File: src/rtl/exc_collect.sv
// exc_collect: exception collection and commit stage ahead of the CP0 register file.
//
// Carries one exception tag per instruction through the ID, EX and MEM stages.
// At the MEM boundary it commits one precise exception, interrupt or ERET.
// After a commit it flushes the pipeline and then redirects fetch.
//
// Optional macro:
//   EXC_INT_EN  when defined, int_req (masked by cp0_exl) is taken at the commit
//               point as ExcCode 0. When undefined, interrupts are ignored.
//
// Ports:
//   clk, rstn                        clock, synchronous active-low reset
//   stall                            holds the tag registers
//   if_valid/if_pc/if_adel           fetch-stage instruction and fetch address error
//   id_ri/id_sys/id_bp/id_eret       decode-stage exceptions and eret
//   id_in_ds                         decode-stage instruction is in a delay slot
//   ex_ov                            execute-stage overflow
//   mem_adel/mem_ades/mem_badvaddr   memory-stage address errors and faulting address
//   int_req, cp0_exl, epc_in         CP0 interrupt request, STATUS.EXL and EPC
//   exc_commit/eret_commit           one-cycle commit pulses to CP0
//   exc_code/exc_epc/exc_bd/exc_badvaddr   exception details, valid with exc_commit
//   flush                            kill IF..MEM
//   redirect_valid/redirect_pc       one-cycle fetch redirect
//   busy                             a commit is being processed
//
// state      | meaning
// -----------+---------------------------------------------------------
// S_IDLE     | tags flow through the pipeline; commit decision is made
// S_FLUSH    | flush held for FLUSH_CYCLES cycles; tags forced invalid
// S_REDIRECT | one-cycle redirect to EXC_VECTOR or the latched EPC

module exc_collect #(
   parameter logic [31:0] EXC_VECTOR   = 32'hBFC00380,
   parameter int unsigned FLUSH_CYCLES = 2
) (
   input  logic        clk,
   input  logic        rstn,
   input  logic        stall,
   input  logic        if_valid,
   input  logic [31:0] if_pc,
   input  logic        if_adel,
   input  logic        id_ri,
   input  logic        id_sys,
   input  logic        id_bp,
   input  logic        id_eret,
   input  logic        id_in_ds,
   input  logic        ex_ov,
   input  logic        mem_adel,
   input  logic        mem_ades,
   input  logic [31:0] mem_badvaddr,
   input  logic        int_req,
   input  logic        cp0_exl,
   input  logic [31:0] epc_in,
   output logic        exc_commit,
   output logic        eret_commit,
   output logic [4:0]  exc_code,
   output logic [31:0] exc_epc,
   output logic        exc_bd,
   output logic [31:0] exc_badvaddr,
   output logic        flush,
   output logic        redirect_valid,
   output logic [31:0] redirect_pc,
   output logic        busy
);

   typedef struct packed {
      logic        valid;
      logic [31:0] pc;
      logic        bd;
      logic        has_exc;
      logic [4:0]  code;
      logic [31:0] badvaddr;
      logic        eret;
   } tag_t;

   typedef enum logic [1:0] {
      S_IDLE     = 2'd0,
      S_FLUSH    = 2'd1,
      S_REDIRECT = 2'd2
   } state_t;

   localparam logic [3:0] FLUSH_LOAD = 4'(FLUSH_CYCLES - 1);

   tag_t   id_q, ex_q, mem_q;
   tag_t   id_d, ex_d, mem_d, mem_m;
   state_t state_q, state_d;
   logic [3:0]  cnt_q, cnt_d;
   logic [31:0] target_q;
   logic        int_take, exc_take, eret_take, commit, idle;

   logic        exc_commit_q, eret_commit_q, exc_bd_q;
   logic [4:0]  exc_code_q;
   logic [31:0] exc_epc_q, exc_badvaddr_q;

`ifdef EXC_INT_EN
   assign int_take = int_req & ~cp0_exl;
`else
   // Interrupt inputs are intentionally not consumed in this build.
   logic unused_int;
   assign unused_int = int_req ^ cp0_exl;
   assign int_take   = 1'b0;
`endif

   // Each stage merge only fills code/badvaddr when no earlier stage already did.
   always_comb begin
      id_d          = '0;
      id_d.valid    = if_valid;
      id_d.pc       = if_pc;
      if (if_adel) begin
         id_d.has_exc  = 1'b1;
         id_d.code     = 5'd4;
         id_d.badvaddr = if_pc;
      end

      ex_d      = id_q;
      ex_d.bd   = id_in_ds;
      ex_d.eret = id_eret;
      if (!id_q.has_exc && (id_ri || id_sys || id_bp)) begin
         ex_d.has_exc = 1'b1;
         ex_d.code    = id_ri ? 5'd10 : (id_sys ? 5'd8 : 5'd9);
      end

      mem_d = ex_q;
      if (!ex_q.has_exc && ex_ov) begin
         mem_d.has_exc = 1'b1;
         mem_d.code    = 5'd12;
      end

      mem_m = mem_q;
      if (!mem_q.has_exc && (mem_adel || mem_ades)) begin
         mem_m.has_exc  = 1'b1;
         mem_m.code     = mem_adel ? 5'd4 : 5'd5;
         mem_m.badvaddr = mem_badvaddr;
      end
   end

   assign idle      = (state_q == S_IDLE);
   assign exc_take  = idle & mem_m.valid & (int_take | mem_m.has_exc);
   assign eret_take = idle & mem_m.valid & ~int_take & ~mem_m.has_exc & mem_m.eret;
   assign commit    = exc_take | eret_take;

   always_ff @(posedge clk) begin
      if (!rstn || commit || !idle) begin
         id_q  <= '0;
         ex_q  <= '0;
         mem_q <= '0;
      end else if (!stall) begin
         id_q  <= id_d;
         ex_q  <= ex_d;
         mem_q <= mem_d;
      end
   end

   always_comb begin
      state_d = state_q;
      cnt_d   = cnt_q;
      case (state_q)
         S_IDLE: begin
            if (commit) begin
               state_d = S_FLUSH;
               cnt_d   = FLUSH_LOAD;
            end
         end
         S_FLUSH: begin
            if (cnt_q == 4'd0) state_d = S_REDIRECT;
            else               cnt_d   = cnt_q - 4'd1;
         end
         S_REDIRECT: state_d = S_IDLE;
         default:    state_d = S_IDLE;
      endcase
   end

   always_ff @(posedge clk) begin
      if (!rstn) begin
         state_q <= S_IDLE;
         cnt_q   <= 4'd0;
      end else begin
         state_q <= state_d;
         cnt_q   <= cnt_d;
      end
   end

   always_ff @(posedge clk) begin
      if (!rstn) begin
         exc_commit_q   <= 1'b0;
         eret_commit_q  <= 1'b0;
         exc_code_q     <= 5'd0;
         exc_epc_q      <= 32'd0;
         exc_bd_q       <= 1'b0;
         exc_badvaddr_q <= 32'd0;
         target_q       <= 32'd0;
      end else begin
         exc_commit_q  <= exc_take;
         eret_commit_q <= eret_take;
         if (exc_take) begin
            exc_code_q     <= int_take ? 5'd0 : mem_m.code;
            exc_epc_q      <= mem_m.bd ? (mem_m.pc - 32'd4) : mem_m.pc;
            exc_bd_q       <= mem_m.bd;
            exc_badvaddr_q <= mem_m.badvaddr;
            target_q       <= EXC_VECTOR;
         end else if (eret_take) begin
            target_q       <= epc_in;
         end
      end
   end

   assign exc_commit     = exc_commit_q;
   assign eret_commit    = eret_commit_q;
   assign exc_code       = exc_code_q;
   assign exc_epc        = exc_epc_q;
   assign exc_bd         = exc_bd_q;
   assign exc_badvaddr   = exc_badvaddr_q;
   assign flush          = (state_q == S_FLUSH);
   assign redirect_valid = (state_q == S_REDIRECT);
   assign redirect_pc    = redirect_valid ? target_q : 32'd0;
   assign busy           = ~idle;

endmodule

File: config.mk
export PLATFORM = ihp-sg13g2
export DESIGN_NAME = exc_collect
export DESIGN_NICKNAME = d
export VERILOG_FILES = /design/src/rtl/exc_collect.sv
export SDC_FILE = /design/constraint.sdc
export NUM_CORES = 1
export LEC_CHECK = 0
export BUFFER_PORTS_ARGS = -buffer_cell sg13g2_buf_2
export CAP_MARGIN = 20
export CORE_MARGIN = 22
export CORE_UTILIZATION = 40
export CTS_CLUSTER_SIZE = 4
export DETAILED_ROUTE_END_ITERATION = 8
export PLACE_DENSITY = 0.63
export SYNTH_ARGS = -nofsm -noshare
export SYNTH_HDL_FRONTEND = slang
export SYNTH_SLANG_ARGS = --single-unit
File: constraint.sdc
create_clock -name clk -period 3.35 [get_ports clk]
set_input_delay 0.67 -clock clk [delete_from_list [all_inputs] [get_ports clk]]
set_output_delay 0.67 -clock clk [all_outputs]
set_load 0.03 [all_outputs]
==> After elaboration in Yosys (flattened, before gate mapping) <==
Cells that the tools add are included.
{ "op_classes": {"mul": 0, "n_shift": 0, "reduce_logical": 20, "bitwise_logic": 8, "addsub": 2, "mux": 17, "eq_ne": 5, "magnitude_cmp": 0, "div_mod_pow": 0} }
{ "ops": {"columns": ["cell", "count"], "rows": [
  ["$mux W32", 4],
  ["$mux W38", 2],
  ["$sub A32 B3 Y32 const B", 1],
  ["$mux W6", 2],
  ["$mux W4", 2],
  ["$pmux W4 S2", 1],
  ["$mux W2", 3],
  ["$logic_not A1 Y1", 5],
  ["$logic_or A1 B1 Y1", 5],
  ["$and A1 B1 Y1", 4],
  ["$logic_not A4 Y1", 1],
  ["$ne A2 B2 Y1 const B", 2],
  ["$pmux W2 S2", 1],
  ["$reduce_bool A2 Y1", 2],
  ["$sub A4 B1 Y4 const B", 1],
  ["$logic_and A1 B1 Y1", 3],
  ["$not A1 Y1", 3],
  ["$reduce_and A3 Y1", 1],
  ["$eq A2 B1 Y1 const B", 1],
  ["$eq A2 B2 Y1 const B", 1],
  ["$logic_not A2 Y1", 1],
  ["$mux W1", 2],
  ["$ne A2 B1 Y1 const B", 1],
  ["$reduce_and A2 Y1", 1],
  ["2 further kinds", 2]
]} }
{ "totals": {"inputBits": 111, "register_bits": 327, "latchBits": 0, "elab_cells": 81, "output_inout_bits": 107, "rom_bits": 0, "ram_bits": 0, "memories": 0} }

==> Depth between registers and ports, before layout <==
Gate-level depths: netlist of run 1.
{ "depth": {"word_depth": 9, "depth_mapped": 8, "depth_no_buf": 5} }

==> Worst setup path after synthesis of run 1 <==
No wires, ideal clock.
{ "synth_path": {"kind": "register to output", "from": "reg state_q[1]", "to": "out redirect_pc[22]", "path_stages_with_launch": 5, "path_buffers": 2, "path_slack_ps": 1867, "required_ps": 2680, "arrival_ps": 813, "cell_sequence": "dfrbpq_1 nor2b_1 buf_1 buf_1 and2_1"} }
{ "synth_between": {"elab_chain_cells": 2} }
{ "synth_rtl": {"columns": ["item", "line_no", "text"], "rows": [
  ["start, declared", "86", "state_t state_q, state_d;"],
  ["start signal, assigned", "178", "state_q <= state_d;"],
  ["$eq A2 B2 Y1", "214", "assign redirect_valid = (state_q == S_REDIRECT);"],
  ["net redirect_valid", "61", "output logic redirect_valid,"],
  ["$mux W32", "215", "assign redirect_pc = redirect_valid ? target_q : 32'd0;"],
  ["end, declared", "62", "output logic [31:0] redirect_pc,"]
]} }
The timed path passes the listed nets, and every way through them passes these cells.

==> Final worst setup path of run 1 <==
{ "layout_path": {"from": "reg state_q[1]", "to": "out redirect_pc[12]"} }
{ "layout_between": {"elab_chain_cells": 2} }
{ "layout_rtl": {"columns": ["item", "line_no"], "rows": [
  ["$eq A2 B2 Y1", "214"],
  ["$mux W32", "215"]
]} }
Every way passes these cells.

==> parameters.txt, run 1 <==
Parameter                              Value

Critical path
  Element type at the critical path end    output port
  Worst-path cell with the longest stage delay    nor2b_1
  Critical Path AT    1550 ps
  Kind of launch point of the worst setup path    flop
  Cell chain of the critical path    nor2b_1 > buf_1 > buf_1 > and2_1 > buf_2
  CP most frequent cell    buf_1
  Top fanout value on the critical path    8
  Required time of the critical path    2680 ps
  Worst setup path class    reg2out
  Largest stage delay, worst path    320 ps

CTS
  Hold Buf Count CTS    0
  Clock tree root driver cell    buf_8
  # resized after CTS    0
  Clock tree from TritonCTS    built
  Sinks on Clock Net    319
  Number of buffers between clock root and the deepest sink    3
  Clock slew seen by the registers of the worst setup and hold paths    20 ps
  Number of buffers inserted to repair setup after CTS    0
  Clock latency on the worst-skew pair    400 ps
  Number of H-tree branching levels    4
  Total clock buffers created by CTS    97

Global routing
  Pin count of the biggest net entering global routing    17
  First-pass GRT wire length    82000 µm
  Overall track demand over capacity in global routing    7.53%
  Via count of the first global-routing pass    12.0k
  GR Overflow Total    0
  Antenna violations before repair    0

Routing
  Via density per instance    5.18
  Metal4 routed WL    356 µm
  Detailed Route WL    52800 µm
  Residual antenna-violating net count after detailed routing    0
  Number of iterations in the first detailed-routing pass    4
  Metal2 wire length    29100 µm
  Max Used Layer    Metal4
  Detail Route Metal3 WL    23400 µm
  Post-detailed-route DRC marker count    0
  Drt wl/cell    24.1 µm
  Routed via count    11.3k
  Initial DRC count    492

Yosys
  Synthesized netlist cell count    1524
  Share of Yosys cell area claimed by the top area cell type    58.4%
  Dominant synthesized flop cell    dfrbpq_1
  Netlist Area Pre-Place    26800 µm²
  Sequential area share after synthesis    58.4%
  Post-synthesis cell type count    35
  Top post-synthesis cells by area    dfrbpq_1, nor2_1, a21oi_1, nor2b_1, nor3_1
  Post-synthesis average cell area    17.6 µm²
  Number of warning messages in the yosys log    1
  Number of storage elements in the synthesis netlist    319
  Cell taking the most area after synthesis    dfrbpq_1

Timing
  Time the final worst path needs with I/O delays and setup    2220 ps
  Total Neg Setup Slack    0 ps
  Fmax    0.450 GHz
  Worst slew pin tran    456 ps
  Max Slew Vio Count    0
  Final worst clock skew    7.21 ps
  Unrepaired setup endpoints after global routing    false
  Min setup slack post-route    1130 ps
  Share of the clock period used by the worst path    66.4%
  Pins over their fanout limit    1
  Setup Viol. Count Final    0
  Final count of hold timing violations    0
  Headroom to the max-slew limit    81.8%

Floorplan
  Row count    68
  Ports placed on the boundary    218
  Die extent in y    303 µm
  Core region area    66400 µm²
  Starting density of the core    40.3%
  Total die area    91600 µm²
  Horizontal die dimension    303 µm
  Well Taps    0

Pwr
  Cell leakage power    2160 nW
  Maximum resistive drop on vdd    0.00382 V
  Power Dens Cells    323 nW/µm²
  Power consumption    0.0114 W

Cells and area
  Fraction of layout cells with a size suffix above 1    15.1%
  Layout area overhead    31.8%
  Post-layout instance area    35300 µm²
  Net total in the final layout    2301
  Antenna diode count    0
  Final cell utilization of the core    53.2%

Placed design
  Worst slack, placed    1200 ps
  Total placed instance area    30900 µm²
  Post-detail-place hpwl    42000 µm
  Port Buffers    214
  Gpl congestion    0.585

Outcome
  Outcome    complete, but fails checks
  Violations in the final reports    max-fanout violations

Min path
  Path type of the worst min-delay path    reg2reg

Job
  Max-Cap Viols    0
[per-stage QoR]
step / hold slack, ps / cells
6_report: 285 / 2189
5_1_grt: 309 / 2189
4_1_cts: 287 / 2189
3_5_place_dp: 279 / 2091
3_3_place_gp: 281 / 2091
2_1_floorplan: 265 / 1842
[per-layer routing]
| layer | global-route usage [%] | vias to the layer above |
|---|---|---|
| Metal4 | 0.0325 | 0 |
| Metal1 | - | 6356 |
| Metal5 | 0 | - |
| Metal2 | 18.7 | 4904 |
| Metal3 | 12.1 | 73 |
[sequential cells by signal (all words and copies together) (netlist names)]
register and flops:
exc_epc 32, state_q 2, ex_q 72, id_q 1
mem_q 37, ex_d 65, cnt_q 4, exc_commit 1
mem_m 35, eret_commit 1, target_q 32, exc_code 4
exc_bd 1, exc_badvaddr 32
[worst max-delay path, delay by kind of cell, from the launching register on]
kind	cells	cell delay (ps)
simple gates	2	440
flops	1	190
buf+inv	3	530
[final cells by class]
type	count	area, µm²
inverter	8	43.5
fill	3709	31100
tie	320	2320
clock buffer	97	4380
sequential	319	15600
multi-input combinational	1063	9750
timing repair buffer	381	3160
clock inverter	1	5.44
[placed cells by master, fill, tap and decap left out, drive strengths merged]
cell type | Yosys | routed
inv | 8 | 9
or4 | 4 | 4
dfrbpq | 319 | 319
nand3b | 2 | 2
xnor2 | 22 | 22
nor2b | 180 | 180
a22oi | 37 | 37
mux2 | 33 | 33
nor4 | 16 | 16
nor2 | 307 | 307
or2 | 2 | 2
buf | 132 | 478
xor2 | 1 | 1
tielo | 1 | 1
nand2 | 58 | 58
and3 | 2 | 2
nand3 | 4 | 4
nor3 | 77 | 77
a21oi | 227 | 227
o21ai | 37 | 37
nand4 | 2 | 2
and4 | 2 | 2
or3 | 5 | 5
tiehi | 1 | 319
a221oi | 3 | 3
nand2b | 9 | 9
and2 | 33 | 33
[synthesized netlist by cell type, types with 22 or more instances]
cell and instances:
dfrbpq_1 319, nor2_1 306, a21oi_1 227, nor2b_1 179, nor3_1 71, buf_1 67
nand2_1 58, a22oi_1 37, o21ai_1 37, buf_4 35, and2_1 33, mux2_1 33
buf_2 27, xnor2_1 22
[power breakdown]
part,internal (W),switching [W]
Clock,0.00416,0.00150
Sequential,0.00527,0.0000322
Combinational,0.000162,0.000242
[cells by family (layout without fill, tap and decap cells)]
logic type,count (synthesis),after routing,share of synthesized area [%]
other,2,320,0.0542
XOR/XNOR,23,23,1.25
AND/OR/NAND/NOR,703,703,22.3
multiplexers,33,33,2.24
AO/OA/AOI/OAI,304,304,10.6
flip-flops,319,319,58.4
buffers and inverters,140,487,5.14
[final timing paths]
check / slack [ps] / endpoint / cells after the start / startpoint
worst max-delay path: 1130 / redirect_pc[12] / 5 / state_q[1]$_SDFFE_PN0P_
worst min-delay path: 290 / target_q[22]$_SDFFE_PN0P_ / 2 / target_q[22]$_SDFFE_PN0P_
worst max register to register: 1710 / exc_epc[29]$_SDFFE_PN0P_ / 8 / mem_q[38]$_SDFFE_PP0N_
worst min register to register: 290 / target_q[22]$_SDFFE_PN0P_ / 2 / target_q[22]$_SDFFE_PN0P_
Note: power is estimated with default switching activity, not from simulation.
==> run 2, diff against run 1 <==
PLACE_DENSITY = 0.66   (was 0.63)
clock period = 1.9 ns   (was 3.35 ns; I/O delays follow)
==> run 2 against run 1 <==
- the flow still finishes with violations (max-fanout violations)
- clock-buffer cell count unchanged
- register-to-register slack worse by 1300 ps
- global-route usage up 0.083 points
- design area up 0.78%
- sequential power up 76%
- via count up 1.3%
- clock power up 76%
- cell count up 1.1%
- largest power group unchanged
- highest routed layer is now Metal5
==> parameters.txt, run 2 (synthesis gave the netlist of run 1 again) <==
Parameter                              Value

Timing
  Pins over their fanout limit    1 (unchanged)
  Final worst clock skew    9.30 ps (+2.09 ps)
  Fmax    0.607 GHz
  Setup Viol. Count Final    0 (unchanged)
  Worst slew pin tran    344 ps (-113 ps)
  Final count of hold timing violations    0 (unchanged)
  Max Slew Vio Count    0 (unchanged)
  Unrepaired setup endpoints after global routing    false
  Share of the clock period used by the worst path    86.7%
  Total Neg Setup Slack    0 ps (unchanged)
  Time the final worst path needs with I/O delays and setup    1650 ps
  Headroom to the max-slew limit    86.3% (+4.5 points)

Cells and area
  Post-layout instance area    35600 µm² (+0.78%)
  Largest Register    ex_q
  Antenna diode count    0 (unchanged)
  Layout area overhead    32.9%
  Fraction of layout cells with a size suffix above 1    15.9% (+0.75 points)
  Net total in the final layout    2324 (+1.0%)
  Most used cells in the layout excluding fill and tap cells    dfrbpq_1, tiehi, nor2_1
  Flip-flop count of the largest register after layout    72 (unchanged)

Min path
  Min-Delay Endpoint    target_q[30]$_SDFFE_PP0P_
  Path type of the worst min-delay path    in2reg
  Number of instances on the worst hold path    3 (+1)
  Hold wc startpoint    epc_in[30]

CTS
  Clock latency on the worst-skew pair    400 ps (about the same)
  Hold Buf Count CTS    0 (unchanged)
  Number of buffers between clock root and the deepest sink    3 (unchanged)
  Total clock buffers created by CTS    97 (unchanged)
  Clock tree root driver cell    buf_8
  Clock tree from TritonCTS    built
  Clock slew seen by the registers of the worst setup and hold paths    20 ps (about the same)
  Number of H-tree branching levels    4 (unchanged)
  Sinks on Clock Net    319 (unchanged)

Routing
  Via density per instance    5.19 (+0.29%)
  Routed via count    11.5k (+1.3%)
  Number of iterations in the first detailed-routing pass    5 (+1)
  Post-detailed-route DRC marker count    0 (unchanged)
  Detailed Route WL    53400 µm (+1.0%)
  Residual antenna-violating net count after detailed routing    0 (unchanged)
  Drt wl/cell    24.1 µm (about the same)
  Initial DRC count    378 (-23%)

Critical path
  Worst setup path class    reg2out
  Top fanout value on the critical path    8 (unchanged)
  Critical Path AT    1270 ps (-280 ps)
  Required time of the critical path    1520 ps (-1160 ps)
  Largest stage delay, worst path    230 ps (-90 ps)
  Cell chain of the critical path    nor2b_2 > buf_8 > buf_2 > and2_1 > buf_2
  Kind of launch point of the worst setup path    flop
  Reg-to-reg critical path startpoint    mem_m[39]$_SDFFE_PP0N_
  Cell count of the worst reg-to-reg path    7 (-1)
  Reg2Reg Setup Slack    370 ps (-1340 ps)
  Element type at the critical path end    output port
  Worst-path cell with the longest stage delay    nor2b_2
  CP most frequent cell    buf_2
  Worst reg2reg endpoint    exc_epc[28]$_SDFFE_PN0P_

Global routing
  GR Overflow Total    0 (unchanged)
  Pin count of the biggest net entering global routing    17 (unchanged)
  Via count of the first global-routing pass    12.2k (+1.5%)
  Overall track demand over capacity in global routing    7.61% (+0.083 points)
  First-pass GRT wire length    82900 µm (+1.0%)
  Antenna violations before repair    0 (unchanged)

Floorplan
  Row count    68 (unchanged)
  Total die area    91600 µm² (unchanged)
  Ports placed on the boundary    218 (unchanged)
  Horizontal die dimension    303 µm (unchanged)
  Well Taps    0 (unchanged)
  Die extent in y    303 µm (unchanged)
  Core region area    66400 µm² (unchanged)
  Starting density of the core    40.3% (unchanged)

Pwr
  Power Dens Cells    566 nW/µm² (+75%)
  Cell leakage power    2150 nW (-0.53%)
  Power consumption    0.0201 W (+77%)
  Maximum resistive drop on vdd    0.00827 V (+120%)

Outcome
  Outcome    complete, but fails checks
  Violations in the final reports    max-fanout violations

Placed design
  Total placed instance area    31200 µm² (+0.88%)
  Port Buffers    214 (unchanged)
  Post-detail-place hpwl    42400 µm (+0.98%)
  Gpl congestion    0.591 (+1.0%)

Job
  Max-Cap Viols    0 (unchanged)
-- run 2: changes by cell type in the layout (fill, tap and decap cells not counted) --
cell / before / now
buf_8: 1 / 4
buf_2: 216 / 227
buf_1: 165 / 169
buf_4: 0 / 5
nor2b_1: 179 / 178
nor2b_2: 1 / 2
-- run 2: area by class of cell --
cell class,count,area (µm²)
multi-input cells,1063,9750
clock buffers,97,4380
flip-flops and latches,319,15600
tie cells,320,2320
fillers,3686,30800
repair buffers,404,3430
inverters,8,43.5
clock inverters,1,5.44
-- run 2: how the worst max path moves through the flow --
stage,startpoint,endpoint,slack [ps],depth (start not counted)
after detailed placement,mem_adel,ex_q[9]$_SDFFE_PP0N_,270,8
after floorplan,state_q[1]$_SDFFE_PN0P_,redirect_pc[22],710,4
after CTS,state_q[1]$_SDFFE_PN0P_,redirect_pc[16],20,5
after global routing,state_q[1]$_SDFFE_PN0P_,redirect_pc[15],100,5
final,state_q[1]$_SDFFE_PN0P_,redirect_pc[16],250,5
after global placement,mem_adel,ex_q[6]$_SDFFE_PP0N_,310,8
-- run 2: through the flow --
step                      setup slack (ps)  utilization, %  hold WS (ps)  cells
after floorplan                        707               -           265   1842
final                                  252            53.6           152   2212
after detailed placement               270            47.0           278   2114
after global routing                  96.2            53.6          98.2   2212
after global placement                 306            47.0           282   2114
after CTS                             15.3            53.6           109   2212
-- run 2: layer usage --
layer / vias to the layer above / routed length [µm] / global-route usage [%]
Metal5: - / 9 / 0
Metal4: 4 / 552 / 0
Metal3: 101 / 24100 / 12.6
Metal2: 4967 / 28800 / 18.5
Metal1: 6413 / - / -
-- run 2: what timing repair did --
action	4_1_cts	5_1_grt
endpoints found under the setup margin	0	14
setup buffers	0	0
gates resized for setup	0	1
-- run 2: critical path: cells and delay by family (launching register included) --
| kind | cells | cell delay (ps) |
|---|---|---|
| DFF | 1 | 190 |
| and+or+nand+nor | 2 | 330 |
| buffers and inverters | 3 | 350 |
-- run 2: report_power, final --
| part | switching [W] | internal [W] |
|---|---|---|
| registers | 0.0000557 | 0.00930 |
| logic | 0.000432 | 0.000300 |
| clock network | 0.00268 | 0.00734 |
| total | 0.00317 | 0.0169 |
==> run 3, diff against run 2 <==
BUFFER_PORTS_ARGS = unset   (was -buffer_cell sg13g2_buf_2)
DONT_BUFFER_PORTS = 1   (was unset)
PLACE_DENSITY = 0.62   (was 0.66)
TNS_END_PERCENT = 100   (was unset)
==> run 3 against run 2 <==
- the flow still finishes with violations (max-fanout violations)
- clock power is essentially flat
- combinational power shrank 31%
- sequential share of layout area grew 3.4 points
- hold slack lost 75 ps
- design area shrank 7.2%
- clock skew shrank 1.2 ps
- register-to-register slack gained 90 ps
- sequential power is essentially flat
- worst setup slack lost 28 ps
==> parameters.txt, run 3 (synthesis gave the netlist of run 1 again) <==
Parameter                              Value

Pwr
  Power Dens Cells    603 nW/µm² (+6.7%)
  Cell leakage power    2290 nW (+6.4%)
  Proportion of power drawn by combinational gates    2.5% (-1.1 points)
  Sw Ratio    15.4% (-0.39 points)
  Clock network fraction of total power    50.4% (+0.5 points)
  Power Internal    0.0169 W (-0.53%)
  Maximum resistive drop on vdd    0.0100 V (+21%)
  Net switching power    0.00306 W (-3.4%)
  Reg power frac    47.1% (+0.6 points)

Routing
  Drt wl/cell    26.7 µm (+11%)
  Detailed Route WL    51300 µm (-3.9%)
  Post-detailed-route DRC marker count    0 (unchanged)
  Via density per instance    5.46 (+5.1%)
  Residual antenna-violating net count after detailed routing    0 (unchanged)
  Metal2 wire length    27600 µm (-3.9%)
  Metal4 routed WL    459 µm (-17%)
  Detail Route Metal3 WL    23200 µm (-3.6%)
  Number of iterations in the first detailed-routing pass    4 (-1)
  Routed via count    10.5k (-8.9%)
  Initial DRC count    463 (+22%)

Timing
  Unrepaired setup endpoints after global routing    false
  Pins over their fanout limit    1 (unchanged)
  Headroom to the max-slew limit    79.8% (-6.5 points)
  Final worst clock skew    8.07 ps (-1.23 ps)
  Min setup slack post-route    224 ps (-28.5 ps)
  Worst slew pin tran    507 ps (+164 ps)
  Setup Viol. Count Final    0 (unchanged)
  Max Slew Vio Count    0 (unchanged)
  Final count of hold timing violations    0 (unchanged)
  Fmax    0.597 GHz (-1.7%)
  Hold Slack    77.8 ps (-74.6 ps)
  Share of the clock period used by the worst path    88.2% (+1.5 points)
  Total Neg Setup Slack    0 ps (unchanged)
  Time the final worst path needs with I/O delays and setup    1680 ps (+28.5 ps)

Floorplan
  Starting density of the core    40.3% (unchanged)
  Row count    68 (unchanged)
  Die extent in y    303 µm (unchanged)
  Core region area    66400 µm² (unchanged)
  Well Taps    0 (unchanged)
  Total die area    91600 µm² (unchanged)
  Ports placed on the boundary    218 (unchanged)
  Horizontal die dimension    303 µm (unchanged)

Job
  Max-Cap Viols    0 (unchanged)

Critical path
  Required time of the critical path    1520 ps (about the same)
  Largest stage delay, worst path    220 ps (about the same)
  Setup crit end    redirect_pc[19]
  Critical Path AT    1300 ps (+30 ps)
  Worst setup path class    reg2out
  Cell count of the worst reg-to-reg path    6 (-1)
  Reg2Reg Setup Slack    460 ps (+90 ps)
  Kind of launch point of the worst setup path    flop
  Reg-to-reg critical path startpoint    mem_m[39]$_SDFFE_PP0N_
  Buf+Inv Stages, Crit Path    2 (-1)
  Element type at the critical path end    output port
  Worst-path cell with the longest stage delay    and2_1
  Largest delay share family, worst path    simple AND/OR/NAND/NOR gates
  Cell chain of the critical path    nor2b_2 > buf_2 > buf_1 > and2_1
  Worst reg2reg endpoint    exc_epc[28]$_SDFFE_PN0P_
  Top fanout value on the critical path    8 (unchanged)
  Total stage count of the critical path    4 (-1)
  Worst setup path startpoint    state_q[1]$_SDFFE_PN0P_

Cells and area
  Filler Cell Count    3745 (+1.6%)
  Most used cells in the layout excluding fill and tap cells    dfrbpq_1, tiehi, nor2_1
  Fraction of layout cells with a size suffix above 1    6.67% (-9.2 points)
  Net total in the final layout    2030 (-13%)
  Layout area overhead    23.3%
  Antenna diode count    0 (unchanged)
  Post-layout instance area    33000 µm² (-7.2%)
  Final cell utilization of the core    49.7% (-3.8 points)
  Flip-flop count of the largest register after layout    72 (unchanged)
  Largest Register    ex_q

CTS
  Clock latency on the worst-skew pair    400 ps (about the same)
  Clock tree from TritonCTS    built
  Clock tree root driver cell    buf_8
  Hold Buf Count CTS    0 (unchanged)
  Total clock buffers created by CTS    97 (unchanged)
  Clock slew seen by the registers of the worst setup and hold paths    20 ps (about the same)
  Sinks on Clock Net    319 (unchanged)
  Number of buffers between clock root and the deepest sink    3 (unchanged)
  Number of H-tree branching levels    4 (unchanged)

Placed design
  Post-detail-place hpwl    38500 µm (-9.3%)
  Gpl congestion    0.583 (-1.3%)
  Worst slack, placed    375 ps (+105 ps)
  Total placed instance area    28600 µm² (-8.2%)
  Port Buffers    0 (-100%)

Min path
  Path type of the worst min-delay path    in2reg

Global routing
  Antenna violations before repair    0 (unchanged)
  Overall track demand over capacity in global routing    7.31% (-0.30 points)
  First-pass GRT wire length    78300 µm (-5.5%)
  GR Overflow Total    0 (unchanged)
  Via count of the first global-routing pass    10.9k (-11%)
  Pin count of the biggest net entering global routing    389 (+372)

Outcome
  Outcome    complete, but fails checks
  Violations in the final reports    max-fanout violations
==> run 3: changes by cell type in the layout (fill, tap and decap cells not counted), sizes merged <==
cell	before	now
buf	501	207
==> run 3: per-layer routing <==
metal / global-route usage (%) / vias up / share of wire, %
Metal5: 0 / - / 0
Metal1: - / 5817 / -
Metal4: 0.0696 / 0 / 0.89
Metal2: 17.9 / 4566 / 54
Metal3: 11.9 / 80 / 45
==> run 3: how the worst min path moves through the flow <==
stage	startpoint	endpoint	slack [ps]	depth (start not counted)
3_3_place_gp	target_q[22]$_SDFFE_PN0P_	target_q[22]$_SDFFE_PN0P_	280	2
4_1_cts	epc_in[15]	target_q[15]$_SDFFE_PP0P_	30	2
2_1_floorplan	cnt_q[3]$_SDFFE_PN0P_	cnt_q[3]$_SDFFE_PN0P_	260	2
6_report	rstn	exc_code[0]$_SDFFE_PN0P_	80	1
5_1_grt	epc_in[15]	target_q[15]$_SDFFE_PP0P_	30	2
3_5_place_dp	target_q[22]$_SDFFE_PN0P_	target_q[22]$_SDFFE_PN0P_	280	2
==> run 3: stage by stage <==
stage / cells / power, W
6_report: 1918 / 0.0199
5_1_grt: 1918 / 0.0204
3_3_place_gp: 1820 / 0.00992
4_1_cts: 1918 / 0.0200
2_1_floorplan: 1842 / 0.00991
3_5_place_dp: 1820 / 0.00994
==> run 3: power by group through the flow <==
| stage | Clock [W] | Combinational (W) | Sequential [W] |
|---|---|---|---|
| 3_5_place_dp | 0 | 0.000496 | 0.00944 |
| 6_report | 0.0100 | 0.000506 | 0.00938 |
| 2_1_floorplan | 0 | 0.000504 | 0.00941 |
| 3_3_place_gp | 0 | 0.000487 | 0.00944 |
| 4_1_cts | 0.0101 | 0.000498 | 0.00938 |
| 5_1_grt | 0.0105 | 0.000575 | 0.00939 |
==> run 3: what timing repair did <==
| item | 4_1_cts | 5_1_grt |
|---|---|---|
| setup buffers | 0 | 0 |
| gates resized for setup | 0 | 2 |
| endpoints found under the setup margin | 0 | 8 |
==> run 3: final cells by class <==
class / count / area [µm²] / share of cell area, %
Clock buffer: 97 / 4380 / 13.3
Multi-Input combinational cell: 1063 / 9750 / 29.5
Clock inverter: 1 / 5.44 / 0.0165
Inverter: 8 / 43.5 / 0.132
Sequential cell: 319 / 15600 / 47.3
Tie cell: 320 / 2320 / 7.04
Timing Repair Buffer: 110 / 880 / 2.67
